### config.mk
export PLATFORM = ihp-sg13g2
export DESIGN_NAME = frame_tick_timer
export DESIGN_NICKNAME = d
export VERILOG_FILES = /design/src/rtl/frame_tick_timer.sv
export SDC_FILE = /design/constraint.sdc
export NUM_CORES = 1
export LEC_CHECK = 0
export CAP_MARGIN = 20
export CORE_MARGIN = 22
export CORE_UTILIZATION = 62
export DETAILED_ROUTE_END_ITERATION = 6
export DONT_BUFFER_PORTS = 1
export PLACE_DENSITY = 0.9
export SYNTH_ARGS = -nofsm -noshare
export SYNTH_HDL_FRONTEND = slang
export SYNTH_SLANG_ARGS = --single-unit
### constraint.sdc
create_clock -name clk -period 1.8 [get_ports clk]
set_clock_uncertainty 0.15 [all_clocks]
set_input_delay 0.09 -clock clk [delete_from_list [all_inputs] [get_ports clk]]
set_output_delay 0.09 -clock clk [all_outputs]
set_load 0.05 [all_outputs]
### src/rtl/frame_tick_timer.sv
// frame_tick_timer
// Programmable frame-rate tick generator. A down-counter reloads from a
// shadow period register and emits a registered one-cycle tick each time it
// expires, either periodically or once (one-shot). Ticks are counted in a
// wrapping frame counter. Period writes land in the shadow and take effect at
// the next reload (tick, start or stop); a write coincident with a reload is
// bypassed straight into the counter.
module frame_tick_timer #(
    parameter int          CNT_W      = 32,
    parameter int          FRAME_W    = 16,
    parameter int unsigned DEF_PERIOD = 833332,
    parameter bit          AUTOSTART  = 1'b1
) (
    input  logic               clk,
    input  logic               resetn,
    input  logic               enable,
    input  logic               start,
    input  logic               stop,
    input  logic               oneshot,
    input  logic [CNT_W-1:0]   period_in,
    input  logic               period_load,
    input  logic               frame_clr,
    output logic               tick,
    output logic [FRAME_W-1:0] frame_cnt,
    output logic               busy
);

    localparam logic [CNT_W-1:0] DEF_CNT = CNT_W'(DEF_PERIOD);

    typedef enum logic [1:0] {
        IDLE = 2'd0,
        RUN  = 2'd1,
        DONE = 2'd2
    } state_t;

    state_t             state_q, state_d;
    logic [CNT_W-1:0]   cnt_q, cnt_d;
    logic [CNT_W-1:0]   shadow_q, shadow_d;
    logic [CNT_W-1:0]   reload_val;
    logic               tick_q, tick_d;
    logic [FRAME_W-1:0] frame_q, frame_d;
    logic               os_q, os_d;

    // A reload in the same cycle as a period write takes the new value.
    assign reload_val = period_load ? period_in : shadow_q;

    // Next-state, counter, tick and frame-count decisions.
    always_comb begin
        state_d  = state_q;
        cnt_d    = cnt_q;
        shadow_d = period_load ? period_in : shadow_q;
        tick_d   = 1'b0;
        frame_d  = frame_q;
        os_d     = os_q;

        if (stop) begin
            // Stop has priority over start, and suppresses any pending tick.
            state_d = IDLE;
            cnt_d   = reload_val;
        end else if (start) begin
            // Restart discards whatever remains of the current period.
            state_d = RUN;
            cnt_d   = reload_val;
            os_d    = oneshot;
        end else begin
            case (state_q)
                IDLE: begin
                    // Keep the counter primed with the shadow while parked.
                    cnt_d = reload_val;
                end
                RUN: begin
                    if (enable) begin
                        if (cnt_q == '0) begin
                            tick_d  = 1'b1;
                            cnt_d   = reload_val;
                            frame_d = frame_q + FRAME_W'(1);
                            os_d    = oneshot;
                            if (os_q) begin
                                state_d = DONE;
                            end
                        end else begin
                            cnt_d = cnt_q - CNT_W'(1);
                        end
                    end
                end
                DONE: begin
                    // One-shot finished; wait for start or stop.
                end
                default: begin
                    state_d = IDLE;
                end
            endcase
        end

        // Clear beats a coincident increment; the tick itself still fires.
        if (frame_clr) begin
            frame_d = '0;
        end
    end

    // State and datapath registers with asynchronous active-low reset.
    always_ff @(posedge clk or negedge resetn) begin
        if (!resetn) begin
            state_q  <= AUTOSTART ? RUN : IDLE;
            cnt_q    <= DEF_CNT;
            shadow_q <= DEF_CNT;
            tick_q   <= 1'b0;
            frame_q  <= '0;
            os_q     <= 1'b0;
        end else begin
            state_q  <= state_d;
            cnt_q    <= cnt_d;
            shadow_q <= shadow_d;
            tick_q   <= tick_d;
            frame_q  <= frame_d;
            os_q     <= os_d;
        end
    end

    assign tick      = tick_q;
    assign frame_cnt = frame_q;
    assign busy      = (state_q == RUN);

endmodule

* Word level (Yosys, flattened, before mapping) *
Cells that the tools add are included.

operators by class
  $add $sub $neg = 2
  eq/ne operators = 8
  mux-type cells = 27
  bitwise gates (word level) = 1
  reduce and logical (&&, ||, !) cells = 14

operators by type and width
  cell                     count
  $mux W32                 5
  $mux W16                 6
  $pmux W32 S2             1
  $logic_not A32 Y1        1
  $sub A32 B1 Y32 const B  1
  $add A16 B1 Y16 const B  1
  $reduce_bool A2 Y1       6
  $mux W2                  5
  $mux W1                  9
  $ne A4 B3 Y1 const B     2
  $reduce_and A4 Y1        2
  $reduce_and A5 Y1        1
  $ne A2 B1 Y1 const B     2
  $ne A4 B4 Y1 const B     1
  $pmux W2 S2              1
  $reduce_bool A4 Y1       1
  $ne A3 B1 Y1 const B     1
  $eq A2 B1 Y1 const B     1
  $eq A2 B2 Y1 const B     1
  $logic_not A2 Y1         1
  $reduce_and A2 Y1        1
  $reduce_or A2 Y1         1
  $not A1 Y1               1

word-level totals
  flip-flop bits (word level) = 84
  input port bits = 40
  output and inout port bits = 18
  word-level logic and storage cells = 58

* Logic depth before layout (Yosys ltp) *
Gate-level depths: netlist of the first run.

  depth in word-level cells = 7
  depth in mapped cells = 10
  mapped depth without buffers = 6

* Worst setup path before layout of the first run *
OpenSTA, ideal clock, no wires.

  path kind = flip-flop to flip-flop
  start point = register state_q[1]
  end point = register cnt_q[5]
  library setup time = 0.128 ns
  data arrival time = 1.335 ns
  required time = 1.522 ns
  path slack = 0.187 ns
  stages on the path, launching flop included = 8
  period minus slack after synthesis = 1.613 ns
  cell sequence = dfrbpq_1 nor2_1 nand2_1 buf_1 a21oi_2 buf_4 mux2_1 a22oi_1

on the way
  word-level cells in the longest chain between the ends = 4
  elaborated cells between the ends (all ways) = 8
  those cells by class = 2 x eq/ne; 3 x mux; 3 x reduce/logical

RTL lines
  element                 line  RTL
  from (decl)             36    state_t state_q, state_d;
  from (signal assigned)  104   state_q <= AUTOSTART ? RUN : IDLE;
  from (signal assigned)  111   state_q <= state_d;
  $eq A2 B1 Y1 *          n/a
  named net busy          25    output logic busy
  $pmux W32 S2            66    case (state_q)
  $mux W32                60    end else if (start) begin
  $mux W32                56    if (stop) begin
  to (signal assigned)    112   cnt_q <= cnt_d;
  to (decl)               37    logic [CNT_W-1:0] cnt_q, cnt_d;

The timed path passes the listed nets; every way through them passes the cells marked *.
A chain may end at the register's enable or synchronous reset.

* Final worst setup path of the first run *
  start point = register cnt_q[7]
  end point = register cnt_q[24]

on the way
  word-level cells in the longest chain between the ends = 6
  elaborated cells between the ends (all ways) = 7
  those cells by class = 1 x add/sub; 5 x mux; 1 x reduce/logical

RTL lines
  element                                                      line    RTL
  $sub A32 B1 Y32 / $logic_not A32 Y1 (equally long branches)  82, 73
  $mux W32 *                                                   73      if (cnt_q == '0) begin
  $mux W32 *                                                   72      if (enable) begin
  $pmux W32 S2 *                                               66
  $mux W32 *                                                   60
  $mux W32 *                                                   56

Every way passes the cells marked *; elsewhere a longest branch is shown, timed or not. The select of a mux whose other input is x is not followed.

==> run_results.csv, run 1 <==
group,metric,value,unit
outcome,run_status,"finished, violations left",
outcome,violations,"fanout limit",
clock_tree,clockRootBuffer,"buf_4",
clock_tree,ctsLongestPathBuffers,2,
power,peakVddDrop,0.006971,V
finish,area_delta_synth_final,20.69,%
floorplan,die_area,25220,um^2
place,dp.cells,504,
synth,synth_cell_types,32,
global_routing,grt_max_degree,85,
route,wirelength_metal2,8785,um
synth,syn-cell-area,8174,um^2
clock_tree,clk_latency,0.34,ns
clock_tree,cts-htree-levels,4,
route,via_per_inst,6.896,
place,routabilityCongestion,0.5137,
critical_path,cp_cell_sequence,"nand2b_1 -> nor3_2 -> and4_1 -> a21oi_2 -> buf_1 -> nand3_1 -> nand4_1",
min_path,hold_class,"in -> reg",
timing,setup_tns,0,ns
critical_path,timing.rr.start,"cnt_q[7]",
finish,fin_cells,603,
floorplan,num_rows,30,
critical_path,max_stage_delay,0.25,ns
critical_path,end_kind,"register",
floorplan,fp.coreArea,13010,um^2
floorplan,die_x,158.8,um
clock_tree,cts_sinks,84,
critical_path,worst_path_dominant_cell_family,"simple AND/OR/NAND/NOR gates",
route,drtIter0Drc,347,
timing,fin_crit_sh,94.47,%
clock_tree,path_clk_slew,0.04,ns
route,routed_wl,17240,um
synth,syn_area_per_cell,17.03,um^2
route,dr_wl_metal3,6895,um
route,drcViolationCount,0,
critical_path,arrival,1.74,ns
floorplan,ioPinCount,58,
timing,drv_slew,0,
critical_path,cp-startpoint,"cnt_q[7]",
finish,nFillCells,492,
timing,fanout_violations,2,
critical_path,r2r_end,"cnt_q[24]",
critical_path,r2r_setup_slack,0.1,ns
power,intPower,3.598,mW
timing,slew_headroom,82.74,%
critical_path,r2r_cells,7,
synth,netlist_instances,480,
timing,fmax,588.1,MHz
power,p_seq_share,63.0,%
clock_tree,cts_tree,"built",
floorplan,tap_cells,0,
global_routing,grt_pass1_wl,26140,um
global_routing,track_usage,8.876,%
finish,final_nets,633,
power,switching_power,0.7763,mW
critical_path,worstSetupPathType,"reg -> reg",
critical_path,path_max_fanout,8,
route,metal4WireLength,1546,um
route,vias,4158,
route,ant_nets,0,
global_routing,grt_pass1_vias,3984,
critical_path,cp_num_cells,7,
synth,yosysSeqAreaShare,50.34,%
synth,synth-seq-cells,84,
finish,layout_common_cells,"dfrbpq_1, buf_1, dlygate4sd3_1",
finish,drive_above_1_share,7.297,%
timing,period_needed,1.700,ns
synth,yosys_warnings,1,
route,wl_per_cell,28.59,um
power,sw_frac_of_total,17.74,%
route,drtPass1Iterations,5,
place,dp_hpwl,10740,um
finish,diodes,0,
floorplan,start_util,62.83,%
timing,final-setup-viol-count,0,
global_routing,grt.overflow.total,0,
timing,worst_slew_pin_slew,0.4327,ns
power,power_density,443.5,nW/um^2
timing,hold_viol,0,
place,io_buffers,0,
critical_path,crit_buf_inv,1,
finish,final_common_cell,"dfrbpq_1",
power,power_frac_clock,27.2,%
critical_path,worstPathRequired,1.84,ns
power,combPwrFrac,9.8,%
critical_path,critPathLaunchType,"register",
job,maxCapViolations,0,
critical_path,endpoint,"cnt_q[24]",
global_routing,antenna_found_initial,0,
floorplan,die_h,158.8,um
synth,synth_nets,520,
power,total_leakage_power,277.4,nW
critical_path,crit_slowest_cell,"and4_1",
clock_tree,cts_buffers,17,
==> area by class of cell <==
class	instances	area, um^2	share of cell area [%]
Clock buffer	17	391.9	3.973
Clock inverter	12	65.32	0.6621
Inverter	33	179.6	1.821
Sequential cell	84	4115	41.71
Multi-Input combinational cell	328	3576	36.25
Timing Repair Buffer	129	1537	15.58
==> tightest hold or removal path: stages <==
cell,delay [ns]
nor2_1,0.03
nor2_1,0.06
nor2b_1,0.05
buf_2,0.12
nand2_1,0.06
nand4_1,0.08
==> repair_timing <==
action | 4_1_cts | 5_1_grt
gates resized for setup | 0 | 9
endpoints found under the hold margin | 168 | 84
endpoints found under the setup margin | 0 | 22
setup buffers | 0 | 8
hold buffers | 55 | 2
==> Yosys cell counts, drive strengths merged <==
master	number	area, um^2
a21o	5	63.50
nand2b	7	63.50
or4	2	29.03
nor2b	10	90.72
nor4	20	283.0
a221oi	4	58.06
o21ai	20	181.4
and4	8	116.1
xnor2	12	174.2
nand3	34	308.4
and3	5	63.50
xor2	1	14.52
mux2	36	653.2
nor3	43	411.9
and2	3	27.22
nor2	40	290.3
buf	35	328.4
dfrbpq	84	4115
or3	2	25.40
a21oi	20	186.9
nand2	25	181.4
nand3b	1	12.70
or2	6	54.43
a22oi	4	43.39
inv	33	179.6
nand4	20	217.7
==> metrics by stage <==
step / hold slack (ns) / utilization (%) / power (mW) / setup slack (ns) / area, um^2
2_1_floorplan: 0.02161 / - / 2.979 / 0.1869 / 8174
3_3_place_gp: 0.003866 / 63.86 / 3.024 / 0.1233 / 8308
3_5_place_dp: 0.003097 / 63.86 / 3.041 / 0.07157 / 8308
4_1_cts: -0.2772 / 74.28 / 4.322 / 0.04725 / 9663
5_1_grt: 0.03262 / 75.83 / 4.493 / -0.02374 / 9865
6_report: 0.04621 / 75.83 / 4.375 / 0.09956 / 9865
==> logic make-up after synthesis <==
group / share of synthesized area, %
AO/OA/AOI/OAI: 6.524
XOR/XNOR: 2.309
buffers and inverters: 6.215
flip-flops: 50.34
multiplexers: 7.991
AND/OR/NAND/NOR: 26.62
==> sequential cells by signal, summed over array words and instances, names as in the netlist <==
register,cells
cnt_q,32
frame_cnt,16
os_q,1
shadow_q,32
state_q,2
tick,1
==> power by group through the flow <==
stage	Clock [mW]	Combinational, mW	Sequential [mW]
finish	1.19	0.430	2.76
global placement	0	0.262	2.76
detailed placement	0	0.272	2.77
CTS	1.19	0.379	2.75
floorplan	0	0.230	2.75
global route	1.26	0.464	2.76
==> metal layers <==
metal   part of all wire (%)  track usage (%)  vias up
Metal1                     -                -     2002
Metal2                    51            23.22     1927
Metal3                    40            12.90      223
Metal4                   9.0           0.7345        6
Metal5                 0.064                0        -
==> worst min path at each step <==
stage          startpoint             to  slack, ns  cells past startpoint
6_report           enable       cnt_q[2]       0.05                      6
5_1_grt            enable       cnt_q[2]       0.03                      6
4_1_cts            resetn   frame_cnt[4]      -0.28                      0
3_5_place_dp    frame_clr   frame_cnt[9]      0.003                      1
3_3_place_gp    frame_clr  frame_cnt[10]      0.004                      1
2_1_floorplan       start     state_q[0]       0.02                      1
Power figures use the tool's default switching activity.
==> run 2: changes to the inputs <==
==> constraint.sdc (replaced) <==
create_clock -name clk -period 1.8 [get_ports clk]
set_clock_uncertainty 0.15 [all_clocks]
set_input_delay 0.09 -clock clk [delete_from_list [all_inputs] [get_ports clk]]
set_output_delay 0.09 -clock clk [all_outputs]
set_load 0.005 [all_outputs]
==> run_results.csv, run 2 (same netlist as run 1, synthesis figures left out) <==
group,metric,value,unit
outcome,run_status,"finished, violations left",
outcome,violations,"fanout limit, setup timing",
critical_path,crit_slowest_cell,"nor4_2",
floorplan,start_util,62.83,%
global_routing,antenna_found_initial,0,
timing,fanout_violations,2,
floorplan,ioPinCount,58,
clock_tree,cts_buffers,17,
power,power,4.362,mW
floorplan,die_x,158.8,um
job,maxCapViolations,0,
route,drcViolationCount,0,
clock_tree,path_clk_slew,0.03,ns
critical_path,worstSetupPathType,"reg -> reg",
clock_tree,cts_tree,"built",
route,via_per_inst,6.886,
clock_tree,cts_sinks,84,
route,ant_nets,0,
finish,final_nets,619,
critical_path,max_stage_delay,0.24,ns
timing,period_needed,1.817,ns
timing,fin_ws,-0.01711,ns
route,dr_wl_metal3,6916,um
place,dp.cells,493,
floorplan,die_area,25220,um^2
finish,multiInputGateArea,3567,um^2
critical_path,end_kind,"register",
critical_path,path_max_fanout,7,
place,routabilityCongestion,0.5455,
route,drtIter0Drc,272,
route,wl_per_cell,29.40,um
route,metal4WireLength,1230,um
critical_path,critPathLaunchType,"register",
place,dp_hpwl,11110,um
place,io_buffers,0,
clock_tree,cts-htree-levels,4,
critical_path,worstPathRequired,1.86,ns
timing,setup_tns,-0.01711,ns
place,pre_cts_ws,0.04461,ns
critical_path,r2r_setup_slack,-0.02,ns
route,vias,4056,
finish,fin_area,9742,um^2
timing,hold_slack,0.03500,ns
finish,nFillCells,484,
floorplan,fp.coreArea,13010,um^2
floorplan,num_rows,30,
global_routing,grt_pass1_vias,3924,
finish,layout_common_cells,"dfrbpq_1, dlygate4sd3_1, buf_1",
floorplan,tap_cells,0,
timing,fmax,550.3,MHz
timing,fin_crit_sh,101.0,%
route,wirelength_metal2,9155,um
finish,drive_above_1_share,7.470,%
min_path,whs_path_depth,5,
clock_tree,clockRootBuffer,"buf_4",
global_routing,grt.overflow.total,0,
min_path,hold_class,"in -> reg",
global_routing,grt_pass1_wl,26230,um
critical_path,cp_cell_sequence,"nand3b_1 -> nor3_2 -> nand4_1 -> buf_2 -> buf_4 -> nor4_2 -> nand3_1 -> a21oi_1",
global_routing,grt_max_degree,85,
critical_path,arrival,1.88,ns
clock_tree,clk_latency,0.34,ns
route,routed_wl,17320,um
finish,fin_cells,589,
finish,final_common_cell,"dfrbpq_1",
finish,finish.utilization,74.88,%
critical_path,r2r_cells,8,
finish,diodes,0,
finish,area_delta_synth_final,19.18,%
timing,slew_headroom,85.99,%
clock_tree,ctsLongestPathBuffers,2,
power,peakVddDrop,0.006552,V
timing,worst_slew_pin_slew,0.3512,ns
route,drtPass1Iterations,5,
floorplan,die_h,158.8,um
timing,drv_slew,0,
place,place_area,8217,um^2
global_routing,track_usage,8.919,%
power,power_density,447.8,nW/um^2
finish,seq_area,4117,um^2
timing,final-setup-viol-count,1,
timing,hold_viol,0,
power,total_leakage_power,287.7,nW
## run 2: layer usage
metal	track usage [%]	part of all wire (%)	up-vias
Metal4	0.5554	7.1	2
Metal3	12.43	40	202
Metal1	-	-	1959
Metal2	24.22	53	1893
Metal5	0	0.081	-
## run 2: power by group
group,total (mW),internal (mW),switching (mW)
combinational,0.421,0.224,0.198
clock,1.19,0.690,0.495
sequential,2.76,2.68,0.0729
total,4.36,3.60,0.766
## run 2: final cells by class
class,instances,area share [%]
Clock buffer,17,4.023
Timing Repair Buffer,115,14.58
Inverter,33,1.844
Clock inverter,12,0.6705
Multi-Input combinational cell,328,36.62
Sequential cell,84,42.26
## run 2: worst paths after layout
kind	from	endpoint
max in group asynchronous	resetn	shadow_q[19]
hold reg to reg	cnt_q[13]	cnt_q[13]
setup / recovery	cnt_q[6]	frame_cnt[9]
setup reg to reg	cnt_q[6]	frame_cnt[9]
min in group asynchronous	resetn	shadow_q[16]
hold / removal	stop	frame_cnt[1]
## run 2: repair_timing
action	4_1_cts	5_1_grt
setup buffers	0	6
hold buffers	54	2
endpoints found under the setup margin	0	29
endpoints found under the hold margin	168	84
gates resized for setup	0	11
## run 2: worst max-delay path, delay by kind of cell (launching register included)
| family | cells | cell delay (ns) |
|---|---|---|
| DFF | 1 | 0.19 |
| buffers and inverters | 2 | 0.27 |
| and+or+nand+nor | 5 | 0.96 |
| AOI/OAI and AO/OA | 1 | 0.10 |
==> run 3: changes to the inputs <==
--- a/config.mk
+++ b/config.mk
@@ -10,7 +10,9 @@
 export CORE_UTILIZATION = 62
 export DETAILED_ROUTE_END_ITERATION = 6
 export DONT_BUFFER_PORTS = 1
+export MAX_ROUTING_LAYER = Metal4
 export PLACE_DENSITY = 0.9
+export SLEW_MARGIN = 25
 export SYNTH_ARGS = -nofsm -noshare
 export SYNTH_HDL_FRONTEND = slang
 export SYNTH_SLANG_ARGS = --single-unit
==> run_results.csv, run 3 (same netlist as run 1, synthesis figures left out) <==
group,metric,value,unit
clock_tree,cts_buffers,17,
critical_path,worstPathRequired,1.86,ns
timing,final-setup-viol-count,1,
global_routing,grt.overflow.total,0,
outcome,run_status,"finished, violations left",
critical_path,r2r_end,"frame_cnt[9]",
timing,fanout_violations,2,
timing,worst_slew_pin_slew,0.3719,ns
place,dp.cells,493,
timing,slew_headroom,85.17,%
timing,fmax,549.7,MHz
floorplan,tap_cells,0,
min_path,hold_class,"in -> reg",
global_routing,grt_max_degree,85,
route,routed_wl,17570,um
clock_tree,clk_latency,0.34,ns
route,vias,4167,
floorplan,fp.coreArea,13010,um^2
floorplan,die_x,158.8,um
floorplan,die_area,25220,um^2
critical_path,timing.rr.start,"cnt_q[6]",
finish,fin_area,9760,um^2
place,routabilityCongestion,0.6778,
power,power,4.367,mW
finish,fin_cells,591,
timing,drv_slew,0,
critical_path,critPathLaunchType,"register",
route,ant_nets,0,
finish,multiInputGateArea,3571,um^2
critical_path,worstSetupPathType,"reg -> reg",
global_routing,track_usage,12.41,%
critical_path,r2r_setup_slack,-0.02,ns
route,via_per_inst,7.051,
floorplan,die_h,158.8,um
global_routing,grt_pass1_wl,26240,um
critical_path,end_kind,"register",
min_path,holdCritStartpoint,"stop",
place,io_buffers,0,
finish,final_nets,621,
clock_tree,ctsLongestPathBuffers,2,
clock_tree,path_clk_slew,0.04,ns
floorplan,ioPinCount,58,
outcome,violations,"fanout limit, setup timing",
finish,seq_area,4117,um^2
finish,area_delta_synth_final,19.40,%
route,drtPass1Iterations,5,
global_routing,antenna_found_initial,0,
clock_tree,cts-htree-levels,4,
timing,fin_ws,-0.01901,ns
timing,fin_crit_sh,101.1,%
finish,final_common_cell,"dfrbpq_1",
route,wl_per_cell,29.73,um
min_path,holdPathEnd,"tick",
timing,rsz0062_at_grt,"true",
finish,diodes,0,
timing,hold_viol,0,
min_path,whs_path_depth,4,
floorplan,start_util,62.83,%
clock_tree,cts_sinks,84,
route,drtIter0Drc,428,
place,place_area,8217,um^2
power,peakVddDrop,0.006503,V
critical_path,cp-startpoint,"cnt_q[6]",
route,drcViolationCount,0,
finish,nFillCells,476,
finish,drive_above_1_share,7.445,%
power,power_density,447.5,nW/um^2
power,total_leakage_power,287.5,nW
timing,period_needed,1.819,ns
finish,layout_common_cells,"dfrbpq_1, dlygate4sd3_1, buf_1",
critical_path,r2r_cells,8,
critical_path,arrival,1.88,ns
clock_tree,cts_tree,"built",
global_routing,grt_pass1_vias,3939,
place,dp_hpwl,11110,um
critical_path,path_max_fanout,7,
floorplan,num_rows,30,
job,maxCapViolations,0,
clock_tree,clockRootBuffer,"buf_4",
run 3: how the worst max path moves through the flow:
stage / end / slack (ns) / depth (start not counted)
final: frame_cnt[9] / -0.02 / 8
after global routing: frame_cnt[9] / -0.16 / 8
after CTS: cnt_q[14] / 0.02 / 8
after detailed placement: cnt_q[14] / 0.04 / 8
after global placement: cnt_q[20] / 0.12 / 8
after floorplan: cnt_q[5] / 0.24 / 10
run 3: per-stage QoR:
stage / worst slack, ns / setup TNS [ns] / utilization, % / hold WS (ns)
after detailed placement: 0.04461 / 0 / 63.17 / 0.002442
after global routing: -0.1601 / -0.5034 / 75.02 / 0.02832
after floorplan: 0.2421 / 0 / - / 0.02161
after global placement: 0.1188 / 0 / 63.17 / 0.0001673
after CTS: 0.02253 / 0 / 73.46 / -0.2914
final: -0.01901 / -0.01901 / 75.02 / 0.02603
run 3: worst max-delay path: stages, from the launching register on:
cell and delay, ns:
dfrbpq_1 0.19, nand3b_1 0.17, nor3_2 0.15, nand4_1 0.22
buf_2 0.17, buf_4 0.11, nor4_2 0.24, nand3_1 0.19
a21oi_1 0.10
run 3: cell type report:
type,count,share of cell area (%)
sequential,84,42.18
multi-input combinational,328,36.59
timing repair buffer,117,14.71
clock buffer,17,4.016
inverter,33,1.840
clock inverter,12,0.6693
run 3: metal layers:
layer,global-route usage [%],wire [um],vias up
Metal5,-,0,-
Metal4,0.5912,1167,0
Metal3,12.21,7073,217
Metal2,24.49,9329,1983
Metal1,-,-,1967
run 3: timing repair:
action / CTS / global route
setup buffers: 0 / 8
gates resized for setup: 0 / 11
hold buffers: 54 / 2
hold endpoints to repair: 168 / 84
setup endpoints to repair: 0 / 29
run 3: power breakdown:
part	internal (mW)	switching, mW	total [mW]
Clock	0.690	0.500	1.19
Sequential	2.68	0.0720	2.75
Combinational	0.223	0.200	0.423
Total	3.60	0.771	4.37
